--- src/rtl/dmem_arbiter.sv ---
// dmem_arbiter: two-port arbiter and access sequencer for the shared data memory.
// One access at a time through IDLE -> ACCESS -> DONE. The grant is combinational
// in IDLE/DONE. The command is latched at the grant edge. The memory bus is driven
// only in ACCESS. Completion (rvalid/rerr) is strobed in DONE.
// Build option: define DMEM_ARB_RR_EN for round-robin arbitration. When it is left
// undefined, requester 0 has fixed priority.
// Ports:
//   clk, rst            clock, async active-high reset
//   req, we             per-requester request / store select
//   addr0/1, wdata0/1   byte address, right-aligned store data
//   size0/1, funct3_0/1 access size (00 B, 01 H, 10 W), load sign/zero select
//   gnt, rvalid         one-hot accept / completion strobes
//   rerr, rdata         error flag with rvalid, last load result
//   m_*                 memory-side command; m_rdata is combinational read data
module dmem_arbiter #(
   parameter int unsigned AW = 32,
   parameter int unsigned DW = 32
) (
   input  logic          clk,
   input  logic          rst,
   input  logic [1:0]    req,
   input  logic [1:0]    we,
   input  logic [AW-1:0] addr0,
   input  logic [AW-1:0] addr1,
   input  logic [DW-1:0] wdata0,
   input  logic [DW-1:0] wdata1,
   input  logic [1:0]    size0,
   input  logic [1:0]    size1,
   input  logic [2:0]    funct3_0,
   input  logic [2:0]    funct3_1,
   output logic [1:0]    gnt,
   output logic [1:0]    rvalid,
   output logic          rerr,
   output logic [DW-1:0] rdata,
   output logic          m_wr_en,
   output logic [AW-1:0] m_addr,
   output logic [DW-1:0] m_wdata,
   output logic [1:0]    m_store_size,
   output logic [1:0]    m_load_size,
   output logic [2:0]    m_funct3,
   input  logic [DW-1:0] m_rdata
);

   typedef enum logic [1:0] {S_IDLE, S_ACCESS, S_DONE} state_t;

   state_t        r_state;
   state_t        w_state_nxt;

   logic          r_we;
   logic [AW-1:0] r_addr;
   logic [DW-1:0] r_wdata;
   logic [1:0]    r_size;
   logic [2:0]    r_funct3;
   logic          r_win;
   logic          r_legal;
   logic [DW-1:0] r_rdata;

   logic          w_win;
   logic          w_take;
   logic          w_sel_we;
   logic [AW-1:0] w_sel_addr;
   logic [DW-1:0] w_sel_wdata;
   logic [1:0]    w_sel_size;
   logic [2:0]    w_sel_funct3;
   logic          w_sel_legal;

   // Winner selection
`ifdef DMEM_ARB_RR_EN
   logic r_last;

   // On a contest the requester that did not win last time goes first
   assign w_win = (req == 2'b11) ? ~r_last : req[1];

   always_ff @(posedge clk or posedge rst) begin
      if (rst) begin
         r_last <= 1'b1;
      end else if (w_take) begin
         r_last <= w_win;
      end
   end
`else
   assign w_win = ~req[0];
`endif

   // Command mux from the winning requester
   assign w_sel_we     = w_win ? we[1]    : we[0];
   assign w_sel_addr   = w_win ? addr1    : addr0;
   assign w_sel_wdata  = w_win ? wdata1   : wdata0;
   assign w_sel_size   = w_win ? size1    : size0;
   assign w_sel_funct3 = w_win ? funct3_1 : funct3_0;

   // Alignment / size legality of the selected command
   always_comb begin
      w_sel_legal = 1'b0;
      case (w_sel_size)
         2'b00:   w_sel_legal = 1'b1;
         2'b01:   w_sel_legal = ~w_sel_addr[0];
         2'b10:   w_sel_legal = (w_sel_addr[1:0] == 2'b00);
         default: w_sel_legal = 1'b0;
      endcase
   end

   // Next state, grant, completion and memory bus decode
   always_comb begin
      w_state_nxt  = r_state;
      w_take       = 1'b0;
      gnt          = 2'b00;
      rvalid       = 2'b00;
      rerr         = 1'b0;
      m_wr_en      = 1'b0;
      m_addr       = '0;
      m_wdata      = '0;
      m_store_size = 2'b00;
      m_load_size  = 2'b00;
      m_funct3     = 3'b000;
      case (r_state)
         S_ACCESS: begin
            // Reset pulls state to IDLE asynchronously; the rst term drops the
            // write enable in the same instant
            m_wr_en      = r_we & r_legal & ~rst;
            m_addr       = r_addr;
            m_wdata      = r_wdata;
            m_store_size = r_size;
            m_load_size  = r_size;
            m_funct3     = r_funct3;
            w_state_nxt  = S_DONE;
         end
         default: begin
            if (r_state == S_DONE) begin
               rvalid = r_win ? 2'b10 : 2'b01;
               rerr   = ~r_legal;
            end
            if ((req != 2'b00) && !rst) begin
               w_take      = 1'b1;
               gnt         = w_win ? 2'b10 : 2'b01;
               w_state_nxt = S_ACCESS;
            end else begin
               w_state_nxt = S_IDLE;
            end
         end
      endcase
   end

   // State, latched command and load result
   always_ff @(posedge clk or posedge rst) begin
      if (rst) begin
         r_state  <= S_IDLE;
         r_we     <= 1'b0;
         r_addr   <= '0;
         r_wdata  <= '0;
         r_size   <= 2'b00;
         r_funct3 <= 3'b000;
         r_win    <= 1'b0;
         r_legal  <= 1'b0;
         r_rdata  <= '0;
      end else begin
         r_state <= w_state_nxt;
         if (w_take) begin
            r_we     <= w_sel_we;
            r_addr   <= w_sel_addr;
            r_wdata  <= w_sel_wdata;
            r_size   <= w_sel_size;
            r_funct3 <= w_sel_funct3;
            r_win    <= w_win;
            r_legal  <= w_sel_legal;
         end
         if ((r_state == S_ACCESS) && !r_we && r_legal) begin
            r_rdata <= m_rdata;
         end
      end
   end

   assign rdata = r_rdata;

endmodule

--- config.mk ---
export PLATFORM = asap7
export DESIGN_NAME = dmem_arbiter
export DESIGN_NICKNAME = d
export VERILOG_FILES = /design/src/rtl/dmem_arbiter.sv
export SDC_FILE = /design/constraint.sdc
export NUM_CORES = 1
export LEC_CHECK = 0
export ABC_AREA = 1
export ABC_CLOCK_PERIOD_IN_PS = 325
export BUFFER_PORTS_ARGS = -buffer_cell BUFx3_ASAP7_75t_R
export CAP_MARGIN = 20
export CORE_ASPECT_RATIO = 1.1
export CORE_MARGIN = 3
export CORE_UTILIZATION = 51
export CORNER = BC
export CTS_CLUSTER_DIAMETER = 20
export CTS_CLUSTER_SIZE = 12
export DETAILED_ROUTE_END_ITERATION = 12
export HOLD_SLACK_MARGIN = 2.0
export PLACE_DENSITY = 0.92
export SLEW_MARGIN = 30
export SYNTH_ARGS = -nofsm -noshare
export SYNTH_HDL_FRONTEND = slang
export SYNTH_SLANG_ARGS = --single-unit
--- constraint.sdc ---
# times in ps, capacitances in fF
create_clock -name clk -period 325 [get_ports clk]
set_input_delay 32.5 -clock clk [delete_from_list [all_inputs] [get_ports clk]]
set_output_delay 32.5 -clock clk [all_outputs]
set_load 5 [all_outputs]
# --- Yosys cells after proc, flatten, opt, wreduce, memory -nomap -nowiden ---
# Cells that the tools add are included.
classes:
  bitwise_logic: 6
  mux: 23
  eq_ne: 4
  reduce_logical: 8
op_table:
  columns: ["op", "n"]
  rows:
  - ["$mux 32", 4]
  - ["$mux 2", 9]
  - ["$mux 1", 7]
  - ["$mux 3", 2]
  - ["$eq 2x1->1 const B", 2]
  - ["$eq 2x2->1 const B", 2]
  - ["$logic_not 2->1", 2]
  - ["$not 1->1", 4]
  - ["$logic_and 1x1->1", 3]
  - ["$pmux 1 s3", 1]
  - ["$and 1x1->1", 2]
  - ["$logic_not 1->1", 2]
  - ["$reduce_bool 2->1", 1]
word_totals:
  ff_bits: 106
  out_inout_bits: 109
  in_bits: 176

# --- Longest topological paths before layout ---
# Gate-level depths: netlist of the first run.
depth:
  ltp_word: 4
  ltp_mapped: 8

# --- Worst setup path before layout of the first run ---
# No wires, ideal clock.
synth_timing:
  path_type: "input -> register"
  startpoint: "in rst"
  endpoint: "reg r_legal"
  t_arrival_ps: 259.5
  setup_ps: 15.0
  path_stages: 7
  slack_ps: 50.5
  cell_sequence: "INVx2 -> OAI21x1 -> NOR2x2 -> BUFx12f -> BUFx4f -> NOR2x1 -> AOI21x1"
synth_via:
  elab_chain_cells: 4
synth_rtl:
  columns: ["element", "line_no", "rtl"]
  rows:
  - ["from (decl)", "20", "input logic rst,"]
  - ["$logic_not 1->1 (no source line)", null, null]
  - ["$logic_and 1x1->1", "133", "if ((req != 2'b00) && !rst) begin"]
  - ["$mux 1", "133", null]
  - ["$mux 1", "116", "case (r_state)"]
  - ["to (signal assigned)", "165", "r_legal <= w_sel_legal;"]
  - ["to (decl)", "55", "logic r_legal;"]
# Every way passes these cells.
# A chain may end at the register's enable or synchronous reset.

# --- Worst setup path after layout of the first run ---
layout_timing:
  startpoint: "reg r_state[0]"
  endpoint: "out gnt[1]"
layout_via:
  elab_chain_cells: 2
layout_rtl:
  columns: ["element", "line_no", "rtl"]
  rows:
  - ["from (decl)", "46", "state_t r_state;"]
  - ["from (signal assigned)", "157", "r_state <= w_state_nxt;"]
  - ["$eq 2x1->1", "116", null]
  - ["$mux 2", "116", null]
  - ["to (decl)", "31", "output logic [1:0] gnt,"]
# Every way passes these cells.

==> results_dict.tcl, run 1 <==
set metrics [dict create \
    status "complete, no violations" \
    final.period_utilization 0.882 \
    avgSynthCellArea_um2 0.129 \
    avgViaCountPerCell 6.20 \
    yosysWarnings 1 \
    cp-end-kind "output pin" \
    fin_tns_setup_ps 0 \
    cts_max_path_buffers 2 \
    worst_skew_pair.late_latency_ps 49 \
    path_max_fanout 39 \
    dp.final_hpwl_um 2250 \
    setup.worst_path.start_class "flop" \
    routed_wire_length_per_instance_um 2.31 \
    final_antenna_net_count 0 \
    floorplan.die_area_um2 374 \
    most-common-layout-cells "292 x BUFx3, 109 x INVx1, 106 x DFFASRHQNx1, 106 x TIEHIx1, 103 x NOR2x1" \
    synth_top_area_cell "DFFASRHQNx1" \
    synth.top_cell.area_share 0.443 \
    port_buffers 284 \
    fmax_mhz 3490 \
    report.power.total_w 0.00182 \
    grt_setup_unrepaired "no" \
    cts.repair_timing.setup_buffer_count 0 \
    worst_slew_margin_rel 0.368 \
    number_of_cells_after_detailed_placement 1153 \
    worst_clock_skew_ps 2.60 \
    cellPowerDensity_nw_per_um2 14600 \
    critical_path_class "flop to output pin" \
    first_pass_grt_wire_length_um 4090 \
    crit_arrival_ps 254 \
    global_route.usage.total 0.0881 \
    synth-seq-area-share 0.443 \
    yosysUniqueCellTypes 21 \
    first_iter_violations 188 \
    maximum_number_of_pins_on_one_net_before_global_route_repair 108 \
    areaGrowthSynthToFinish_pct 37.6 \
    fp.dieH_um 20.0 \
    design.portCount 285 \
    tritoncts "built" \
    min_path_type "input port to asynchronous set/reset pin" \
    core_area_um2 171 \
    start_util 0.531 \
    layout_commonest_cell "BUFx3" \
    final_layout_size_suffix_gt1_frac 0.436 \
    antenna_cells 0 \
    postLayoutSetupSlackWorst_ps 38.5 \
    ys_ff_latch 106 \
    htree_num_levels 3 \
    worst_ir_drop_vdd_mv 5.04 \
    worst_slew_pin_slew_ps 202 \
    routed_wirelength_um 2830 \
    drc 0 \
    routabilityCongestion 0.553 \
    pre_cts_slack_ps 96.0 \
    period_needed_ps 287 \
    detailroute.via_count 7585 \
    nets 1294 \
    timing_hold_violations_final 0 \
    tritoncts.num_buffers 9 \
    worst-endpoint-required_ps 293 \
    finalSetupViolCount 0 \
    synthesized_instance_count 705 \
    clock_slew_at_reported_path_ffs_ps 22 \
    max_cap_viol_count 0 \
    die_x_um 18.7 \
    final_area_um2 125 \
    row_count 50 \
    final-instance-count-excl-fill 1223 \
    cts_num_sinks 106 \
    detail_route.first_pass.iterations 4 \
    overflow 0 \
    via_count_of_the_first_global_routing_pass 7112 \
    standard_cell_area_after_detailed_placement_um2 119 \
    ys_top_cells_by_area "DFFASRHQNx1 44%, NOR2x1 9.9%, AO21x1 8.4%" \
    netlist_area_um2 90.6 \
    total_leakage_power_nw 67.0 \
    clk_root_buffer_cell "BUFx4" \
    drv_slew 0 \
    filler_cell_count 856 \
]
## synth_stat cells, drive strengths merged
master     instances
AO21             137
INV              112
AND3              75
AOI21             36
NAND2              9
NAND3              1
AND2              68
DFFASRHQN        106
BUF               53
OAI21              2
NOR2             105
TIEHI              1
## cells by family (layout without fill, tap and decap cells)
kind of cell	Yosys count	count (layout)	synth area share
compound gates	175	175	0.189
buf+inv	165	478	0.115
flops	106	106	0.443
other cells	1	106	0.000483
simple gates	258	258	0.252
## power by group
| group | total (W) | internal, W | switching, W |
|---|---|---|---|
| sequential | 0.000721 | 0.000614 | 0.000107 |
| combinational | 0.000788 | 0.000367 | 0.000420 |
| clock | 0.000313 | 0.000151 | 0.000162 |
## repair_timing
action | in CTS | in global routing
resized for setup | 0 | 0
hold buffers | 42 | 12
endpoints found under the hold margin | 34 | 12
## sequential cells by signal, indices dropped and copies added, names as in the netlist
signal,flops
r_win,1
r_legal,1
r_wdata,32
r_state,2
r_funct3,3
r_size,2
rdata,32
r_we,1
r_addr,32
## metal layers
metal  wire, um  GRT usage
M2          802      0.157
M3         1170      0.153
M4          591     0.0790
M5          261     0.0514
M6            0          0
M7            0          0
## final timing paths
check | to | cells past startpoint | slack, ps | start
max in group asynchronous | rdata[9]$_DFFE_PP0P_ | 3 | 251 | rst
min | r_wdata[15]$_DFFE_PP0P_ | 3 | 4 | rst
min reg2reg | rdata[14]$_DFFE_PP0P_ | 1 | 40 | rdata[14]$_DFFE_PP0P_
min in group clk | rdata[25]$_DFFE_PP0P_ | 4 | 4 | m_rdata[25]
max reg2reg | rdata[2]$_DFFE_PP0P_ | 6 | 89 | r_state[0]$_DFF_PP0_
max | gnt[1] | 5 | 38 | r_state[0]$_DFF_PP0_
## cell type report
cell class              instances  area [um2]  area share
flip-flops and latches        106        40.2       0.322
multi-input cells             433        40.0       0.320
repair buffers                350        30.1       0.241
inverters                     112        4.96      0.0397
tie cells                     106        4.64      0.0372
well taps                     100        2.92      0.0234
clock buffers                  14        1.87      0.0150
clock inverters                 2       0.175     0.00140
## metrics by stage
stage           util  hold slack, ps
5_1_grt        0.731            1.69
4_1_cts        0.726            2.19
3_3_place_gp   0.696            38.8
6_report       0.731            3.90
3_5_place_dp   0.696            39.4
2_1_floorplan      -            34.0
## critical path: stages (launching register included)
cell and delay [ps]:
DFFASRHQNx1 61, INVx2 26, BUFx3 40, AOI21x1 19, AND3x1 23, BUFx3 19
Note: power is estimated with default switching activity, not from simulation.
==> run 2, diff against run 1 <==
- ABC_AREA: 1 -> default
- CORE_UTILIZATION: 51 -> 48
- PLACE_DENSITY: 0.92 -> 0.91
==> results_dict.tcl, run 2 <==
set metrics [dict create \
    status "complete, no violations" \
    maximum_number_of_pins_on_one_net_before_global_route_repair 78 \
    fp.dieH_um 19.2 \
    fin_tns_setup_ps 0 \
    final_antenna_net_count 0 \
    min_path_type "input port to flop" \
    timing_hold_violations_final 0 \
    detailroute.via_count 7511 \
    worst-endpoint-required_ps 293 \
    worstHoldPathCells 3 \
    cpMaxStageDelayCell "DFFASRHQNx1" \
    worst_skew_pair.late_latency_ps 49 \
    dp.final_hpwl_um 2170 \
    family_with_the_most_delay_on_the_worst_path "buffers and inverters" \
    first_iter_violations 308 \
    min-delay-start "m_rdata[6]" \
    core_area_um2 151 \
    floorplan.die_area_um2 344 \
    most-common-layout-cells "292 x BUFx3, 165 x BUFx2, 106 x DFFASRHQNx1, 106 x TIEHIx1, 104 x INVx1" \
    worst_r2r_startpoint "r_state[0]$_DFF_PP0_" \
    worst_clock_skew_ps 3.38 \
    overflow 0 \
    detail_route.first_pass.iterations 4 \
    synth_top_area_cell "DFFASRHQNx1" \
    routed_wire_length_per_instance_um 2.72 \
    grt_setup_unrepaired "no" \
    htree_num_levels 3 \
    tritoncts "built" \
    final_layout_size_suffix_gt1_frac 0.575 \
    wl_m3_um 1280 \
    ys_ff_latch 106 \
    yosysWarnings 1 \
    netlist_area_um2 75.5 \
    drv_slew 0 \
    yosysUniqueCellTypes 21 \
    avgSynthCellArea_um2 0.154 \
    worst_r2r_endpoint "r_wdata[28]$_DFFE_PP0P_" \
    routabilityCongestion 0.571 \
    worst_slew_margin_rel 0.548 \
    clk_root_buffer_cell "BUFx4" \
    areaGrowthSynthToFinish_pct 57.3 \
    worst_ir_drop_vdd_mv 4.58 \
    max_stage_delay_ps 56 \
    synth_async_sr_flop_share 1.00 \
    min_to "rdata[6]$_DFFE_PP0P_" \
    ys_top_cells_by_area "DFFASRHQNx1 53%, AO222x2 15%, AND3x1 8.0%" \
    synth-main-ff-cell "DFFASRHQNx1" \
    row_count 47 \
    crit_chain "INVx2 > BUFx3 > AND3x1 > BUFx3" \
    cellPowerDensity_nw_per_um2 15600 \
    start_util 0.501 \
    design.portCount 285 \
    post-synth-top-count-cell "DFFASRHQNx1" \
    combined_buffer_and_inverter_count_along_the_critical_path 3 \
    postLayoutSetupSlackWorst_ps 48.8 \
    tritoncts.num_buffers 9 \
    nets 1195 \
    final.period_utilization 0.850 \
    drc 0 \
    synth-seq-area-share 0.532 \
    clock_slew_at_reported_path_ffs_ps 22 \
    cts_num_sinks 106 \
    post_cts_sizing 0 \
    critical_path.most_common_cell "BUFx3" \
    cts_max_path_buffers 2 \
    antenna_cells 0 \
    first_pass_grt_wire_length_um 4350 \
    critical_path_class "flop to output pin" \
    synth_top_cells_by_count "106 x DFFASRHQNx1, 105 x INVx1, 69 x AND3x1" \
    synth.top_cell.area_share 0.532 \
    synthesized_instance_count 489 \
    max_layer_used "M5" \
    max_cap_viol_count 0 \
    layout_commonest_cell "BUFx3" \
    reg2reg_setup_slack_ps 69 \
    fmax_mhz 3620 \
    crit_arrival_ps 244 \
    wirelength_m2_um 803 \
    r2r_cells 6 \
    cts.repair_timing.setup_buffer_count 0 \
    setup.worst_path.start_class "flop" \
    cp-end-kind "output pin" \
    avgViaCountPerCell 6.72 \
    global_route.usage.total 0.103 \
    detail_route_m4_wl_um 667 \
    path_max_fanout 65 \
    finalSetupViolCount 0 \
    via_count_of_the_first_global_routing_pass 7081 \
    port_buffers 284 \
    die_x_um 18.0 \
    worst_slew_pin_slew_ps 145 \
    pre_cts_slack_ps 97.3 \
    routed_wirelength_um 3040 \
    total_leakage_power_nw 60.8 \
    period_needed_ps 276 \
]
-- run 2: where the power goes --
group | leakage [nW] | internal [W] | total, W | switching [W]
sequential | 12.4 | 0.000611 | 0.000687 | 0.0000762
clock | 1.40 | 0.000127 | 0.000283 | 0.000156
combinational | 47.0 | 0.000444 | 0.000879 | 0.000435
-- run 2: kinds of logic after synthesis --
family / after synthesis / share of synthesized area
flip-flops: 106 / 0.532
buffers and inverters: 152 / 0.113
AO/OA/AOI/OAI: 110 / 0.213
other: 1 / 0.000579
AND/OR/NAND/NOR: 120 / 0.141
-- run 2: cell type report --
cell class	count	area (um2)
clock buffers	14	1.69
clock inverters	1	0.0875
fillers	619	32.0
inverters	107	4.72
multi-input cells	230	26.7
flip-flops and latches	106	40.2
well taps	94	2.74
tie cells	106	4.64
repair buffers	459	37.9
-- run 2: per-stage QoR --
step	power, W	std cells	utilization	hold slack, ps	area [um2]
after floorplan	0.00122	594	-	37.4	80.1
after global placement	0.00147	938	0.696	43.3	105
after detailed placement	0.00148	938	0.696	43.3	105
after CTS	0.00184	1117	0.788	4.68	119
after global routing	0.00190	1117	0.788	3.31	119
final	0.00185	1117	0.788	6.22	119
-- run 2: worst max-delay path by stage --
stage | from | end | slack [ps] | cells after the start
floorplan | rst | r_addr[10]$_DFFE_PP0P_ | 56 | 5
global route | r_state[0]$_DFF_PP0_ | m_wdata[19] | 43 | 4
global placement | r_state[0]$_DFF_PP0_ | r_funct3[0]$_DFFE_PP0P_ | 100 | 5
finish | r_state[0]$_DFF_PP0_ | m_wdata[19] | 49 | 4
detailed placement | r_state[0]$_DFF_PP0_ | r_wdata[1]$_DFFE_PP0P_ | 97 | 5
CTS | r_state[0]$_DFF_PP0_ | m_wdata[19] | 56 | 4
-- run 2: what timing repair did --
item                                    in CTS  in global routing
endpoints found under the hold margin       98                  0
hold buffers                               164                  0
endpoints found under the setup margin       0                  0
-- run 2: worst register-to-register path, stage by stage, from the launching register on --
cell,delay (ps)
DFFASRHQNx1,56
INVx2,14
NAND2x2,20
AND3x2,53
BUFx6f,40
AO222x2,46
BUFx2,14
-- run 2: per-layer routing --
metal  vias up  GRT usage
M1        2661          -
M2        3822      0.179
M3         856      0.185
M4         172     0.0916
M5           0     0.0590
M6           0          0
M7           -          0
==> run 3, diff against run 2 <==
- ABC_AREA: default -> 1
- ABC_CLOCK_PERIOD_IN_PS: 325 -> 260
- CORE_UTILIZATION: 48 -> 51
- PLACE_DENSITY: 0.91 -> 0.92
- clock period: 325 -> 260 ps (I/O delays scaled with it)
==> results_dict.tcl, run 3 (same netlist as run 1, synthesis figures left out) <==
set metrics [dict create \
    crit_chain "INVx2 > BUFx3 > AND3x1 > BUFx3" \
    areaGrowthSynthToFinish_pct 44.1 \
    min_to "r_addr[1]$_DFFE_PP0P_" \
    family_with_the_most_delay_on_the_worst_path "buffers and inverters" \
    wirelength_m2_um 848 \
    total_leakage_power_nw 70.4 \
    path_max_fanout 44 \
    row_count 50 \
    first_iter_violations 235 \
    core_area_um2 171 \
    fin_tns_setup_ps 0 \
    detailroute.via_count 8110 \
    design.portCount 285 \
    worst_ir_drop_vdd_mv 4.59 \
    power.share.clock 0.155 \
    global_route.usage.total 0.0938 \
    cell_internal_pwr_w 0.00139 \
    max_cap_viol_count 0 \
    dp.final_hpwl_um 2210 \
    port_buffers 284 \
    final.period_utilization 0.965 \
    routed_wirelength_um 2990 \
    via_count_of_the_first_global_routing_pass 7676 \
    cp-end-kind "output pin" \
    clock_slew_at_reported_path_ffs_ps 23 \
    grt_setup_unrepaired "no" \
    wl_m3_um 1250 \
    combined_buffer_and_inverter_count_along_the_critical_path 3 \
    finalSetupViolCount 0 \
    setup.worst_path.start_class "flop" \
    worst-endpoint-required_ps 234 \
    tritoncts.num_buffers 9 \
    postLayoutSetupSlackWorst_ps 9.15 \
    critical_path_class "flop to output pin" \
    cellPowerDensity_nw_per_um2 17400 \
    antenna_cells 0 \
    overflow 0 \
    worst_r2r_startpoint "r_state[1]$_DFF_PP0_" \
    timing_hold_violations_final 0 \
    maximum_number_of_pins_on_one_net_before_global_route_repair 108 \
    max_stage_delay_ps 61 \
    cts_max_path_buffers 2 \
    multiInputGateArea_um2 40.0 \
    detail_route_m4_wl_um 584 \
    period_needed_ps 251 \
    die_x_um 18.7 \
    cts_num_sinks 106 \
    pwr-share-comb 0.449 \
    min_path_type "input port to flop" \
    timing.hold.ws_ps 4.04 \
    floorplan.die_area_um2 374 \
    nets 1376 \
    avgViaCountPerCell 6.21 \
    clk_root_buffer_cell "BUFx4" \
    routed_wire_length_per_instance_um 2.29 \
    first_pass_grt_wire_length_um 4370 \
    pre_cts_slack_ps 67.7 \
    most-common-layout-cells "292 x BUFx3, 134 x BUFx2, 108 x INVx1" \
    p_sw_frac 0.390 \
    reg2reg_setup_slack_ps 54 \
    start_util 0.531 \
    worst_slew_pin_slew_ps 248 \
    layout_commonest_cell "BUFx3" \
    critical_path.most_common_cell "BUFx3" \
    final_antenna_net_count 0 \
    detail_route.first_pass.iterations 3 \
    worstHoldPathCells 4 \
    final-seq-area_um2 40.2 \
    crit_arrival_ps 225 \
    cpMaxStageDelayCell "DFFASRHQNx1" \
    final_layout_size_suffix_gt1_frac 0.476 \
    min-delay-start "addr1[1]" \
    drc 0 \
    status "complete, no violations" \
    fmax_mhz 3990 \
    fp.dieH_um 20.0 \
    worst_clock_skew_ps 3.34 \
    worst_skew_pair.late_latency_ps 50 \
    worst_slew_margin_rel 0.225 \
    post_cts_sizing 0 \
    htree_num_levels 3 \
    filler_cell_count 758 \
    net-switching-power_w 0.000888 \
    tritoncts "built" \
    worst_r2r_endpoint "r_legal$_DFFE_PP0P_" \
    routabilityCongestion 0.571 \
    r2r_cells 7 \
    share_seq_of_total_power 0.396 \
    drv_slew 0 \
]
==> run 3: changes by cell type in the layout (fill, tap and decap cells not counted), moves of 50 or more <==
cell,delta
AO21x2,+50
AO21x1,+81
AO222x2,-66
NOR2x1,+99
AND2x2,+64
==> run 3: power by group through the flow <==
stage | Clock [W] | Sequential [W] | Combinational, W
floorplan | 0 | 0.000900 | 0.000674
global placement | 0 | 0.000910 | 0.000965
detailed placement | 0 | 0.000916 | 0.000975
CTS | 0.000355 | 0.000899 | 0.00102
global route | 0.000372 | 0.000911 | 0.00107
finish | 0.000352 | 0.000902 | 0.00102
==> run 3: worst min-delay path: cells and delay by family <==
kind | cells | cell delay [ps]
AOI/OAI and AO/OA | 2 | 24
buffers and inverters | 1 | 10
and+or+nand+nor | 1 | 8
==> run 3: layout make-up <==
cell class / instances / area share
Tap cell: 100 / 0.0223
Inverter: 112 / 0.0382
Clock buffer: 11 / 0.0102
Multi-Input combinational cell: 433 / 0.306
Tie cell: 106 / 0.0355
Clock inverter: 5 / 0.00335
Sequential cell: 106 / 0.308
Timing Repair Buffer: 432 / 0.277
==> run 3: how the worst max path moves through the flow <==
stage	cells past startpoint	start	slack (ps)	endpoint
after floorplan	7	rst	35	r_legal$_DFFE_PP0P_
after global placement	7	req[0]	71	r_legal$_DFFE_PP0P_
after detailed placement	7	req[0]	68	r_legal$_DFFE_PP0P_
after CTS	4	r_state[0]$_DFF_PP0_	11	m_store_size[0]
after global routing	4	r_state[0]$_DFF_PP0_	2	m_addr[3]
final	4	r_state[0]$_DFF_PP0_	9	m_addr[3]
==> run 3: metal layers <==
metal	global-route usage	part of all wire
M5	0.0591	0.10
M6	0	0
M3	0.165	0.42
M4	0.0779	0.20
M2	0.166	0.28
M7	0	0
==> run 3: stage by stage <==
| stage | area (um2) | cells | total power (W) | utilization |
|---|---|---|---|---|
| 6_report | 131 | 1305 | 0.00228 | 0.766 |
| 5_1_grt | 131 | 1305 | 0.00235 | 0.766 |
| 4_1_cts | 131 | 1304 | 0.00228 | 0.765 |
| 3_5_place_dp | 119 | 1155 | 0.00189 | 0.698 |
| 3_3_place_gp | 119 | 1155 | 0.00188 | 0.698 |
| 2_1_floorplan | 95.3 | 810 | 0.00157 | - |
==> run 3: what timing repair did <==
action                     4_1_cts  5_1_grt
setup buffers                    0        0
hold endpoints to repair       100        3
hold buffers                   133        1
setup endpoints to repair        0        0
